### src/rtl/ram_sync_dp_if.sv
// Bus bundle for the single-clock dual-port RAM: one write port, one read port,
// a clear request, and the registered read/status outputs.
interface ram_sync_dp_if #(
    parameter int DATA_W = 8,
    parameter int ADDR_W = 5
);
    logic              ce;
    logic              we;
    logic [ADDR_W-1:0] waddr;
    logic [DATA_W-1:0] wdata;
    logic              re;
    logic [ADDR_W-1:0] raddr;
    logic              clr;
    logic [DATA_W-1:0] rdata;
    logic              rvalid;
    logic              busy;

    modport master (
        output ce, we, waddr, wdata, re, raddr, clr,
        input  rdata, rvalid, busy
    );

    modport slave (
        input  ce, we, waddr, wdata, re, raddr, clr,
        output rdata, rvalid, busy
    );
endinterface

### src/rtl/ram_sync_dp.sv
// Synchronous dual-port RAM (one write, one read port, one clock) with a
// selectable same-address collision policy and a background clear sweep.
module ram_sync_dp #(
    parameter int DATA_W  = 8,
    parameter int ADDR_W  = 5,
    parameter int RD_MODE = 0
) (
    input  logic          clk,
    input  logic          rst_n,
    ram_sync_dp_if.slave  bus
);
    localparam int DEPTH = 2 ** ADDR_W;
    localparam logic [ADDR_W-1:0] LAST_ADDR = ADDR_W'(DEPTH - 1);

    typedef enum logic {
        IDLE  = 1'b0,
        CLEAR = 1'b1
    } state_t;

    state_t            state_q, state_d;
    logic [ADDR_W-1:0] cnt_q, cnt_d;
    logic [DATA_W-1:0] rdata_q;
    logic              rvalid_q;
    logic              busy_w;
    logic              wr_acc;
    logic              rd_acc;
    logic              addr_hit;
    logic [DATA_W-1:0] rd_word;

    logic [DATA_W-1:0] mem [DEPTH];

    // Write-first forwards the incoming word; read-first keeps the stored one.
    function automatic logic [DATA_W-1:0] collide_sel(
        input logic [DATA_W-1:0] old_word,
        input logic [DATA_W-1:0] new_word,
        input logic              hit
    );
        if ((RD_MODE == 1) && hit) begin
            return new_word;
        end
        return old_word;
    endfunction

    assign busy_w   = (state_q == CLEAR);
    assign wr_acc   = bus.ce && bus.we && !busy_w;
    assign rd_acc   = bus.ce && bus.re && !busy_w;
    assign addr_hit = wr_acc && (bus.waddr == bus.raddr);
    assign rd_word  = collide_sel(mem[bus.raddr], bus.wdata, addr_hit);

    always_ff @(posedge clk or negedge rst_n) begin
        if (!rst_n) begin
            state_q <= IDLE;
            cnt_q   <= '0;
        end else begin
            state_q <= state_d;
            cnt_q   <= cnt_d;
        end
    end

    // clr is honoured regardless of ce; the counter parks on the last address.
    always_comb begin
        state_d = state_q;
        cnt_d   = cnt_q;
        unique case (state_q)
            IDLE: begin
                if (bus.clr) begin
                    state_d = CLEAR;
                    cnt_d   = '0;
                end
            end
            CLEAR: begin
                if (cnt_q == LAST_ADDR) begin
                    state_d = IDLE;
                end else begin
                    cnt_d = cnt_q + 1'b1;
                end
            end
            default: begin
                state_d = IDLE;
                cnt_d   = '0;
            end
        endcase
    end

    // Storage has no reset; an aborted sweep leaves unswept words untouched.
    always_ff @(posedge clk) begin
        if (busy_w) begin
            mem[cnt_q] <= '0;
        end else if (wr_acc) begin
            mem[bus.waddr] <= bus.wdata;
        end
    end

    always_ff @(posedge clk or negedge rst_n) begin
        if (!rst_n) begin
            rdata_q  <= '0;
            rvalid_q <= 1'b0;
        end else begin
            rvalid_q <= rd_acc;
            if (rd_acc) begin
                rdata_q <= rd_word;
            end
        end
    end

    assign bus.rdata  = rdata_q;
    assign bus.rvalid = rvalid_q;
    assign bus.busy   = busy_w;

endmodule
### src/flat_wrapper.sv
// flat-port wrapper written by rule: the top's interface ports become plain ports
module ram_sync_dp_flat 
#(
    parameter int DATA_W  = 8,
    parameter int ADDR_W  = 5,
    parameter int RD_MODE = 0
)
  (clk, rst_n, bus_ce, bus_we, bus_waddr, bus_wdata, bus_re, bus_raddr, bus_clr, bus_rdata, bus_rvalid, bus_busy);
  ram_sync_dp_if #(.DATA_W(DATA_W), .ADDR_W(ADDR_W)) bus_i ();
  input  logic clk;
  input  logic rst_n;
  input wire logic [$bits(bus_i.ce)-1:0] bus_ce;
  input wire logic [$bits(bus_i.we)-1:0] bus_we;
  input wire logic [$bits(bus_i.waddr)-1:0] bus_waddr;
  input wire logic [$bits(bus_i.wdata)-1:0] bus_wdata;
  input wire logic [$bits(bus_i.re)-1:0] bus_re;
  input wire logic [$bits(bus_i.raddr)-1:0] bus_raddr;
  input wire logic [$bits(bus_i.clr)-1:0] bus_clr;
  output wire logic [$bits(bus_i.rdata)-1:0] bus_rdata;
  output wire logic [$bits(bus_i.rvalid)-1:0] bus_rvalid;
  output wire logic [$bits(bus_i.busy)-1:0] bus_busy;
  assign bus_i.ce = bus_ce;
  assign bus_i.we = bus_we;
  assign bus_i.waddr = bus_waddr;
  assign bus_i.wdata = bus_wdata;
  assign bus_i.re = bus_re;
  assign bus_i.raddr = bus_raddr;
  assign bus_i.clr = bus_clr;
  assign bus_rdata = bus_i.rdata;
  assign bus_rvalid = bus_i.rvalid;
  assign bus_busy = bus_i.busy;
  ram_sync_dp #(.DATA_W(DATA_W), .ADDR_W(ADDR_W), .RD_MODE(RD_MODE)) u_core (.clk(clk), .rst_n(rst_n), .bus(bus_i));
endmodule
### config.mk
export PLATFORM = asap7
export DESIGN_NAME = ram_sync_dp_flat
export DESIGN_NICKNAME = d
export VERILOG_FILES = /design/src/rtl/ram_sync_dp_if.sv /design/src/rtl/ram_sync_dp.sv /design/src/flat_wrapper.sv
export SDC_FILE = /design/constraint.sdc
export NUM_CORES = 1
export LEC_CHECK = 0
export BUFFER_PORTS_ARGS = -buffer_cell BUFx2_ASAP7_75t_R
export CORE_UTILIZATION = 41
export CORNER = WC
export DETAILED_ROUTE_END_ITERATION = 10
export PLACE_DENSITY = 0.69
export RECOVER_POWER = 25
export REMOVE_ABC_BUFFERS = 1
export SYNTH_ARGS = -nofsm -noshare
export SYNTH_HDL_FRONTEND = slang
export SYNTH_SLANG_ARGS = --single-unit
### constraint.sdc
# times in ps, capacitances in fF
create_clock -name clk -period 512 [get_ports clk]
set_input_delay 51.2 -clock clk [delete_from_list [all_inputs] [get_ports clk]]
set_output_delay 51.2 -clock clk [all_outputs]
set_load 5 [all_outputs]
# After elaboration in Yosys (flattened, before gate mapping)
# Memories as Yosys holds them, arrays and structs flattened. A register that Yosys moved wholly into a read port is not among the register bits.
# Index checks and enable logic that the tools add are counted.
[classes]
n_reduce_logical = 8
bitwise_logic = 1
n_eq_ne = 3
addsub = 1
muxes = 14
[ops]
columns = ["op", "n"]
rows = [
  ["2-to-1 mux 5 bit", 3],
  ["case mux 5 bit (2 select lines)", 1],
  ["2-to-1 mux 1 bit", 8],
  ["2-to-1 mux 8 bit", 1],
  ["OR reduction 8 bit", 1],
  ["adder 5 x 1 -> 5 bit, second input constant", 1],
  ["== test 5 bit, second input constant", 1],
  ["logical AND 1 bit", 4],
  ["!= test 2 bit, second input constant", 2],
  ["logical NOT 1 bit", 2],
  ["case mux 1 bit (2 select lines)", 1],
  ["AND reduction 2 bit", 1],
  ["NOT 1 bit", 1],
]
[word_totals]
in_bits = 24
out_inout_bits = 10
reg_bits = 7
word_cells = 31
mem_bits_rw = 256
mem_count = 1
[mem_list]
columns = ["name", "words", "word_bits", "read_ports", "rd_ports_with_merged_regs", "write_ports", "line", "source"]
rows = [
  ["u_core.mem", 32, 8, 1, 1, 1, "ram_sync_dp.sv:30", "logic [DATA_W-1:0] mem [DEPTH];"],
]

# Logic depth before layout (Yosys ltp)
# Gate-level depths: netlist (run 1).
[depth]
depth_word = 7
ltp_mapped = 9
ltp_nobuf = 6

# Least setup slack after synthesis (run 1)
# Ideal clock, no wire load.
[synth_path]
path_kind = "register -> register"
start = "register u_core.state_q (netlist: u_core.bus.busy)"
end = "memory u_core.mem[10][3]"
path_stages_with_launch = 10
path_buffers = 3
required_time_ps = 483.7
setup_ps = 28.3
period_less_slack_ps = 490.1
arrival_ps = 461.8
path_slack_ps = 21.9
path_cell_list = "DFFASRHQNx1 -> BUFx6f -> INVx2 -> AO21x1 -> AND3x1 -> BUFx3 -> NAND2x1 -> BUFx4f -> NAND2x1 -> OA21x2"
[synth_between]
elab_chain_cells = 7
word_cells_on_any_way = 11
classes_between = "mux (8); reduce/logical (3)"
[synth_lines]
columns = ["item", "line", "source"]
rows = [
  ["start: declaration", "ram_sync_dp.sv:20", "state_t state_q, state_d;"],
  ["start signal: assignment", "ram_sync_dp.sv:55", "state_q <= state_d;"],
  ["logical NOT 1 bit", "ram_sync_dp.sv:45", "assign wr_acc = bus.ce && bus.we && !busy_w;"],
  ["logical AND 1 bit", "ram_sync_dp.sv:45", ""],
  ["2-to-1 mux 1 bit", "ram_sync_dp.sv:89", "end else if (wr_acc) begin"],
  ["2-to-1 mux 1 bit", "ram_sync_dp.sv:87", "if (busy_w) begin"],
  ["2-to-1 mux 1 bit (not written as such)", "ram_sync_dp.sv:90", "mem[bus.waddr] <= bus.wdata;"],
  ["OR reduction 8 bit (no source line)", "-", ""],
  ["2-to-1 mux 8 bit (no source line), or another cell as far along", "-", ""],
  ["end: declaration", "ram_sync_dp.sv:30", ""],
]
# Parallel ways exist; a longest one is shown, timed or not.

# Final worst setup path (run 1)
[layout_path]
start = "register u_core.state_q (netlist: u_core.bus.busy)"
end = "memory u_core.mem[24][4]"
# The elaborated chain is that of the path after synthesis.

==> results of run 1 <==
[layout make-up]
cell class | instances | area [um^2] | share of cell area (%)
Clock buffer | 25 | 6.30 | 3.16
Inverter | 111 | 4.88 | 2.45
Timing Repair Buffer | 103 | 9.27 | 4.66
Tap cell | 158 | 4.61 | 2.31
Tie cell | 15 | 0.656 | 0.329
Clock inverter | 4 | 0.539 | 0.271
Multi-Input combinational cell | 950 | 92.6 | 46.5
Sequential cell | 271 | 80.3 | 40.3
[power breakdown]
part           switching [W]  leakage, nW  total (W)  internal (W)
Sequential          0.000149          811    0.00101      0.000858
Combinational       0.000381         1340   0.000821      0.000439
Clock               0.000173          139   0.000376      0.000202
[cells in the final DEF (no fill, tap or decap), types with 3 or more instances in the layout]
cell         count
AND2x2           7
AND3x1          59
AND4x1          40
AO21x1         118
AO32x1           9
AO33x2          14
AOI21x1          5
BUFx10           5
BUFx16f         14
BUFx2           68
BUFx3           10
BUFx5           12
BUFx6f          13
BUFx8            4
DFFASRHQNx1     15
DFFHQNx1       256
INVx1          111
INVx3            3
NAND2x1        337
NAND2x2         12
NAND3x1          8
NOR2x1          29
OA211x2         75
OA21x2         185
OR3x1            6
OR4x1           25
OR5x1            8
TIEHIx1         15
[per-stage QoR]
stage          power, W  util [%]
3_5_place_dp    0.00183      42.0
2_1_floorplan   0.00169         -
4_1_cts         0.00220      43.6
3_3_place_gp    0.00182      42.0
5_1_grt         0.00227      43.7
6_report        0.00220      43.7
[cell families (layout without fill, tap and decap cells)]
kind of cell / count (synthesis) / after routing / share of synthesized area, %
compound gates: 410 / 410 / 22.4
xor+xnor: 1 / 1 / 0.0851
buf+inv: 234 / 243 / 8.30
other cells: 1 / 15 / 0.0232
simple gates: 539 / 539 / 26.6
flops: 271 / 271 / 42.6
[registers in the layout, indices dropped and copies added, names as in the netlist]
signal / cells
u_core.bus.rvalid: 1
u_core.bus.busy: 1
u_core.mem: 256
u_core.cnt_q: 5
u_core.bus.rdata: 8
[worst max-delay path, cell delays in order, from the launching register on]
cell         delay [ps]
DFFASRHQNx1          99
BUFx6f               48
AND4x1               37
AO21x1               46
OA211x2             101
BUFx6f               50
NAND2x1              46
AO21x1               43
[metal layers]
metal,vias to the layer above,part of all wire [%],track usage (%)
M1,4928,-,-
M2,7185,41,21.3
M3,609,49,17.2
M4,41,8.6,1.27
M5,0,1.4,1.15
M6,0,0,0
M7,-,0,0
[path summary, 6_finish.rpt]
path,from,to,slack [ps],cells past startpoint
worst max-delay path,u_core.bus.busy,u_core.mem[24][4],16,7
worst min-delay path,bus_clr,u_core.bus.busy,9,3
worst max register to register,u_core.bus.busy,u_core.mem[24][4],16,7
worst min register to register,u_core.mem[12][0],u_core.mem[12][0],97,2
max in group asynchronous,rst_n,u_core.bus.rdata[7],461,4
min in group asynchronous,rst_n,u_core.cnt_q[4],13,4
[repair_timing]
item	4_1_cts	5_1_grt
endpoints found under the setup margin	0	38
endpoints found under the hold margin	20	0
resized for setup	0	4
setup buffers	0	2
hold buffers	6	0
==> flow_metrics.tcl, run 1 <==
set metrics [dict create \
    power-per-cell-area_nw_per_um2 11100 \
    transition_at_the_pin_with_the_smallest_max_transition_slack_ps 257 \
    cts.sinks 271 \
    antenna_cells 0 \
    dr.first_iter.drc_count 279 \
    fill_cells 2192 \
    detail_route.first_pass.iterations 4 \
    setup_viol_count_final 0 \
    vias 12763 \
    crit_path_max_fanout 18 \
    worst_ep_arrival_time_ps 595 \
    cts-root-buf "BUFx8" \
    post_layout_nonfiller_instances 1637 \
    fmaxAchievable_mhz 2020 \
    synth.largest_area_cell "DFFHQNx1" \
    core_region_area_um2 456 \
    number_of_top_level_design_ports 34 \
    grt_first_pass_wirelength_um 6080 \
    first_global_vias 11278 \
    hold-worst-slack_ps 8.55 \
    grt.total_usage_pct 8.44 \
    post_synth_most_frequent_cells "NAND2x1 (338), DFFHQNx1 (256), OA21x2 (185)" \
    clk_path_buf_depth 3 \
    yosysTopAreaCellShare_pct 39.6 \
    route.m3.wl_um 1940 \
    yosys_register_bits 271 \
    remaining_drc_errors 0 \
    postPlaceCellArea_um2 191 \
    routabilityCongestion 0.569 \
    synth.avg_cell_area_um2 0.129 \
    synth-main-ff-cell "DFFHQNx1" \
    rsz0062_at_grt "no" \
    grt_max_degree 37 \
    final.setup.worst_slack_ps 15.8 \
    routed_wl_um 3960 \
    tns_ps 0 \
    final_nets 1493 \
    drtAntennaViolNets 0 \
    synthMostInstantiatedCell "NAND2x1" \
    period_minus_slack_ps 496 \
    ir_drop_mv 3.60 \
    syn-instance-count 1456 \
    fin_skew_ps 11.5 \
    sum_of_net_half_perimeters_after_detailed_placement_um 2590 \
    num_rows 79 \
    ys_warn_count 1 \
    finish.instance_area_um2 199 \
    route.m4.wl_um 340 \
    die_width_um 23.4 \
    outcome "complete, no violations" \
    finalCritPeriodShare_pct 96.9 \
    post_synth_main_area_contributors "DFFHQNx1 (40%), NAND2x1 (16%), OA21x2 (10%), AO21x1 (5.5%), OA211x2 (4.6%)" \
    detail_route.wirelength.m2_um 1620 \
    drive_above_1_share_pct 29.3 \
    register_clock_pin_slew_on_the_reported_worst_setup_and_hold_paths_ps 22 \
    pins_over_their_slew_limit 0 \
    io_buffers 33 \
    timing.final.hold_violations 0 \
    worstHoldPathType "input pin to register" \
    syn_to_final_growth_pct 5.73 \
    synth_async_sr_flop_share_pct 5.54 \
    cts_tree "built" \
    worst-endpoint-required_ps 611 \
    cellLeakagePower_nw 2290 \
    drv.max_cap_violation_count 0 \
    place_ws_ps 7.18 \
    synth_sequential_area_ratio_pct 42.6 \
    timing.max_slew.rel_slack_pct 19.5 \
    clock_latency_at_the_later_pin_of_the_worst_skew_pair_ps 121 \
    post_synth_num_cell_types 34 \
    timing.critical_path.from_type "register" \
    globalRoute.totalOverflow 0 \
    critical_path_class "register to register" \
    cts-htree-levels 1 \
    place_inst 1600 \
    vias_per_cell 7.80 \
    die_area_um2 549 \
    mappedNetlistArea_um2 188 \
    cts-buffers-inserted 17 \
    die_y_um 23.4 \
    wirelength_per_cell_um 2.42 \
    endpoint_kind "register" \
    floorplan.initialDensity_pct 41.3 \
]
No activity file was read; power rests on OpenSTA's default activity.
==> run 2: changes to the inputs <==
- PLACE_DENSITY: 0.69 -> 0.71
- clock period: 512 -> 440 ps (I/O delays scaled with it)
==> run 2 against run 1 <==
The run now ends with negative setup slack unresolved. Sequential power is 16% higher. Critical path depth is 3 higher. Register-to-register slack worse by 35 ps. Non-clock buffer count is 85 higher. Fmax is 8.0% higher. Sequential share of layout area is 2.4 points lower. Via count is 4.0% higher. Utilization is 2.7 points higher. Highest routed layer unchanged.
==> flow_metrics.tcl, run 2 (synthesis results as in run 1) <==
set metrics [dict create \
    failing_checks "negative setup slack" \
    worstHoldPathType "input pin to register" \
    cts-buffers-inserted 17 \
    core_region_area_um2 456 \
    most-common-layout-cells "NAND2x1 (333), DFFHQNx1 (256), OA21x2 (186), AO21x1 (114), INVx1 (109)" \
    crit_path_max_fanout 9 \
    transition_at_the_pin_with_the_smallest_max_transition_slack_ps 125 \
    antenna_cells 0 \
    clock_power_share_pct 15.7 \
    place_ws_ps -25.1 \
    vias 13278 \
    period_minus_slack_ps 460 \
    final.setup.worst_slack_ps -19.6 \
    cellLeakagePower_nw 2630 \
    setup_viol_count_final 156 \
    route.m3.wl_um 1990 \
    detail_route.first_pass.iterations 4 \
    ir_drop_mv 4.68 \
    endpoint_kind "register" \
    crit_slowest_cell "DFFASRHQNx1" \
    timing.critical_path.from_type "register" \
    clock_latency_at_the_later_pin_of_the_worst_skew_pair_ps 127 \
    cts-htree-levels 1 \
    grt_max_degree 34 \
    dr.first_iter.drc_count 410 \
    power-per-cell-area_nw_per_um2 12700 \
    io_buffers 33 \
    outcome "finished, violations left" \
    number_of_top_level_design_ports 34 \
    sum_of_net_half_perimeters_after_detailed_placement_um 2730 \
    grt.total_usage_pct 8.81 \
    critPathMaxStageDelay_ps 93 \
    power.switching_w 0.000867 \
    cellInternalPower_w 0.00182 \
    hold-worst-slack_ps 5.63 \
    cts-root-buf "BUFx8" \
    final_nets 1581 \
    vias_per_cell 7.70 \
    clk_path_buf_depth 3 \
    drtAntennaViolNets 0 \
    die_area_um2 549 \
    num_rows 79 \
    pins_over_their_slew_limit 0 \
    critical_path_class "register to register" \
    netSwitchingFraction_pct 32.2 \
    power_frac_seq_pct 43.4 \
    cp_top_family "buffers and inverters" \
    register_clock_pin_slew_on_the_reported_worst_setup_and_hold_paths_ps 24 \
    drv.max_cap_violation_count 0 \
    wirelength_per_cell_um 2.42 \
    routed_wl_um 4180 \
    fmaxAchievable_mhz 2180 \
    globalRoute.totalOverflow 0 \
    fin_skew_ps 14.5 \
    die_width_um 23.4 \
    regMostFlops "u_core.mem" \
    first_global_vias 11620 \
    timing.max_slew.rel_slack_pct 61.0 \
    route.m4.wl_um 471 \
    top_cell_by_count_worst_path "BUFx6f" \
    cp_num_buf_inv 5 \
    fill_cells 2106 \
    drive_above_1_share_pct 34.3 \
    timing.final.hold_violations 0 \
    cts_tree "built" \
    layout.cells.most_common "NAND2x1" \
    rsz0062_at_grt "yes" \
    power.combinational.fraction_pct 40.9 \
    worst_ep_arrival_time_ps 570 \
    remaining_drc_errors 0 \
    cell_by_cell_listing_of_the_critical_path "BUFx6f > NAND3x2 > BUFx3 > AOI21x1 > OA211x2 > BUFx6f > BUFx6f > BUFx6f > AND3x1 > AO21x1" \
    largest_register_ff_count 256 \
    die_y_um 23.4 \
    grt_first_pass_wirelength_um 6320 \
    finalCritPeriodShare_pct 104 \
    detail_route.wirelength.m2_um 1650 \
    syn_to_final_growth_pct 12.3 \
    cts.sinks 271 \
    floorplan.initialDensity_pct 41.3 \
    routabilityCongestion 0.577 \
    worst-endpoint-required_ps 550 \
]
-- run 2: cell count changes in the layout (fill, tap and decap cells not counted), sizes merged --
cell | before | now
BUF | 128 | 214
AND2 | 10 | 11
CKINVDC | 1 | 0
NAND2 | 349 | 350
OA21 | 185 | 186
-- run 2: timing repair --
item	in CTS	in global routing
gates resized for setup	32	47
setup endpoints to repair	234	248
cloned	4	6
setup buffers	13	1
hold endpoints to repair	21	0
pin swaps	4	5
hold buffers	8	0
-- run 2: tightest hold or removal path, cell delays in order --
cell and delay (ps):
BUFx2 20, BUFx2 24, BUFx2 26, OAI22x1 12, BUFx2 27
-- run 2: layout make-up --
cell class	instances	area, um^2	area share [%]
inverters	111	4.90	2.32
flip-flops and latches	271	80.3	38.0
multi-input cells	953	94.1	44.5
tie cells	15	0.656	0.310
well taps	158	4.61	2.18
clock inverters	3	0.437	0.207
repair buffers	188	20.6	9.74
clock buffers	26	5.89	2.78
-- run 2: routing by layer --
layer	share of wire (%)	global-route usage [%]	vias to the layer above
M2	39	22.4	7312
M7	0	0	-
M6	0	0	0
M4	11	1.78	57
M5	1.8	1.38	0
M1	-	-	5103
M3	48	17.4	806
-- run 2: power by group through the flow --
| stage | Combinational (W) | Clock (W) | Sequential, W |
|---|---|---|---|
| 3_3_place_gp | 0.000985 | 0 | 0.00119 |
| 5_1_grt | 0.00115 | 0.000442 | 0.00118 |
| 4_1_cts | 0.00105 | 0.000424 | 0.00117 |
| 3_5_place_dp | 0.000997 | 0 | 0.00119 |
| 6_report | 0.00110 | 0.000422 | 0.00117 |
| 2_1_floorplan | 0.000786 | 0 | 0.00118 |
-- run 2: worst paths after layout --
| path | from | end | slack, ps | cells after the start |
|---|---|---|---|---|
| setup / recovery | u_core.bus.busy | u_core.mem[24][1] | -20 | 10 |
| max in group asynchronous | rst_n | u_core.bus.rdata[6] | 379 | 5 |
| hold / removal | bus_clr | u_core.cnt_q[4] | 6 | 5 |
| setup reg to reg | u_core.bus.busy | u_core.mem[24][1] | -20 | 10 |
| hold reg to reg | u_core.mem[8][7] | u_core.mem[8][7] | 97 | 2 |
| min in group asynchronous | rst_n | u_core.bus.rvalid | 17 | 5 |
-- run 2: stage by stage --
| stage | area [um^2] | utilization, % | setup TNS, ps | power [W] | instances |
|---|---|---|---|---|---|
| 2_1_floorplan | 178 | - | -45496 | 0.00196 | 1347 |
| 3_3_place_gp | 199 | 43.6 | -1878 | 0.00217 | 1664 |
| 3_5_place_dp | 199 | 43.6 | -3052 | 0.00218 | 1664 |
| 4_1_cts | 209 | 45.8 | -1213 | 0.00264 | 1718 |
| 5_1_grt | 212 | 46.4 | -3432 | 0.00277 | 1725 |
| 6_report | 212 | 46.4 | -1273 | 0.00269 | 1725 |
==> run 3: changes to the inputs <==
- PLACE_DENSITY: 0.71 -> 0.69
- clock period: 440 -> 450 ps (I/O delays scaled with it)
==> run 3 against run 2 <==
The flow still finishes with violations (negative setup slack). Final cell count about the same. Non-clock buffer count up 1. Combinational power about the same. Global-route usage down 0.073 points. Register-to-register slack better by 5 ps. Sequential share of layout area down 0.73 points. Sequential power about the same. Cell area up 2.0%. Flip-flop and latch count unchanged. Critical path type unchanged. Largest power group unchanged. Highest routed layer unchanged.
==> flow_metrics.tcl, run 3 (synthesis results as in run 1) <==
set metrics [dict create \
    wirelength_per_cell_um 2.46 \
    failing_checks "negative setup slack" \
    worst_setup_path_startpoint "u_core.bus.busy" \
    endpoint_kind "register" \
    vias_per_cell 7.70 \
    final_nets 1583 \
    timing.final.hold_violations 0 \
    largest_register_ff_count 256 \
    dr.first_iter.drc_count 353 \
    drive_above_1_share_pct 37.5 \
    post_layout_nonfiller_instances 1726 \
    syn_to_final_growth_pct 14.5 \
    cts-htree-levels 1 \
    worstHoldPathType "input pin to register" \
    clk_path_buf_depth 3 \
    cts-buffers-inserted 17 \
    pins_over_their_slew_limit 0 \
    worst_ep_arrival_time_ps 559 \
    crit_path_max_fanout 8 \
    endpoint "u_core.mem[18][3]" \
    clock_latency_at_the_later_pin_of_the_worst_skew_pair_ps 121 \
    drtAntennaViolNets 0 \
    cp_top_family "buffers and inverters" \
    rsz0062_at_grt "yes" \
    detail_route.wirelength.m2_um 1660 \
    worst-endpoint-required_ps 544 \
    timing.max_slew.rel_slack_pct 60.2 \
    routabilityCongestion 0.575 \
    remaining_drc_errors 0 \
    power-per-cell-area_nw_per_um2 12600 \
    place_inst 1650 \
    cts-root-buf "BUFx8" \
    reg2reg_setup_slack_ps -15 \
    transition_at_the_pin_with_the_smallest_max_transition_slack_ps 128 \
    core_region_area_um2 456 \
    finalCritPeriodShare_pct 103 \
    cellLeakagePower_nw 2700 \
    cp_num_buf_inv 4 \
    die_width_um 23.4 \
    cts.sinks 271 \
    antenna_cells 0 \
    fill_cells 2108 \
    period_minus_slack_ps 465 \
    reg2reg_to "u_core.mem[18][3]" \
    route.m3.wl_um 2090 \
    number_of_top_level_design_ports 34 \
    first_global_vias 11570 \
    timing.critical_path.from_type "register" \
    layout.cells.most_common "NAND2x1" \
    route.m4.wl_um 444 \
    cell_by_cell_listing_of_the_critical_path "BUFx3 > AND4x1 > AO21x1 > BUFx3 > BUFx6f > OR3x1 > BUFx6f > NAND2x2 > OA21x2" \
    globalRoute.totalOverflow 0 \
    finish.instance_area_um2 216 \
    postPlaceCellArea_um2 198 \
    register_clock_pin_slew_on_the_reported_worst_setup_and_hold_paths_ps 21 \
    post-layout-total-power_w 0.00271 \
    reg2reg_depth 9 \
    die_area_um2 549 \
    die_y_um 23.4 \
    floorplan.initialDensity_pct 41.3 \
    regMostFlops "u_core.mem" \
    sum_of_net_half_perimeters_after_detailed_placement_um 2660 \
    drv.max_cap_violation_count 0 \
    critical_path_cell_count 9 \
    grt.total_usage_pct 8.74 \
    cts_tree "built" \
    grt_max_degree 34 \
    most-common-layout-cells "NAND2x1 (282), DFFHQNx1 (256), OA21x2 (186), AO21x1 (115), INVx1 (109)" \
    vias 13293 \
    detail_route.first_pass.iterations 4 \
    critical_path_class "register to register" \
    ir_drop_mv 4.19 \
    crit_slowest_cell "DFFASRHQNx1" \
    grt_first_pass_wirelength_um 6260 \
    final.setup.worst_slack_ps -14.8 \
    num_rows 79 \
    routed_wl_um 4250 \
    critPathMaxStageDelay_ps 100 \
    outcome "finished, violations left" \
    r2r-start "u_core.bus.busy" \
    fmaxAchievable_mhz 2150 \
    setup_viol_count_final 113 \
    fin_skew_ps 10.5 \
    io_buffers 33 \
]
[run 3: changes by cell type in the layout (fill, tap and decap cells not counted), moves of 2 or more]
| cell | previous run | this run |
|---|---|---|
| BUFx10 | 0 | 2 |
| BUFx12f | 6 | 3 |
| BUFx2 | 83 | 79 |
| BUFx3 | 27 | 23 |
| BUFx5 | 6 | 4 |
| BUFx6f | 66 | 74 |
| BUFx8 | 5 | 7 |
| NAND2x1 | 333 | 282 |
| NAND2x2 | 17 | 69 |
[run 3: worst min-delay path by stage]
stage / start / to / slack, ps / cells after the start
after floorplan: rst_n / u_core.bus.busy / 17 / 0
after global placement: bus_clr / u_core.cnt_q[4] / 63 / 2
after detailed placement: bus_clr / u_core.cnt_q[4] / 63 / 2
after CTS: bus_clr / u_core.bus.busy / 0.2 / 3
after global routing: bus_clr / u_core.bus.busy / 0.2 / 3
final: bus_clr / u_core.bus.busy / 6 / 3
[run 3: what timing repair did]
| action | 4_1_cts | 5_1_grt |
|---|---|---|
| setup buffers | 8 | 19 |
| endpoints found under the hold margin | 20 | 0 |
| hold buffers | 7 | 0 |
| gates cloned | 6 | 11 |
| gates resized for setup | 25 | 126 |
| pin swaps | 12 | 41 |
| setup endpoints to repair | 220 | 251 |
[run 3: power by group]
group | total [W] | switching, W | internal (W)
logic | 0.00112 | 0.000497 | 0.000622
registers | 0.00116 | 0.000182 | 0.000975
clock network | 0.000432 | 0.000198 | 0.000234
[run 3: final cells by class]
class | count | area (um^2) | share of cell area (%)
clock inverter | 2 | 0.452 | 0.210
clock buffer | 26 | 6.43 | 2.98
inverter | 111 | 4.91 | 2.28
tie | 15 | 0.656 | 0.304
multi-input combinational | 954 | 97.4 | 45.2
sequential | 271 | 80.3 | 37.2
tap | 158 | 4.61 | 2.14
timing repair buffer | 189 | 20.9 | 9.68
[run 3: per-stage QoR]
step           utilization (%)  hold slack, ps  setup slack [ps]  TNS [ps]
2_1_floorplan                -            16.8              -272    -42864
3_3_place_gp              43.4            63.1             -18.2     -1384
3_5_place_dp              43.4            62.7             -23.4     -2083
4_1_cts                   45.6           0.235             -10.2      -499
5_1_grt                   47.3           0.178             -27.3     -3092
6_report                  47.3            6.34             -14.8      -888
[run 3: metal layers]
| layer | track usage (%) | share of wire [%] | up-vias |
|---|---|---|---|
| M7 | 0 | 0 | - |
| M6 | 0 | 0 | 0 |
| M5 | 1.07 | 1.4 | 0 |
| M4 | 1.48 | 10 | 52 |
| M3 | 17.5 | 49 | 758 |
| M2 | 22.4 | 39 | 7377 |
| M1 | - | - | 5106 |
[run 3: worst reg2reg max path: cells and delay by family, from the launching register on]
family | cells | stage delay, ps
AOI/OAI and AO/OA | 2 | 72
DFF | 1 | 100
and+or+nand+nor | 3 | 117
buffers and inverters | 4 | 150
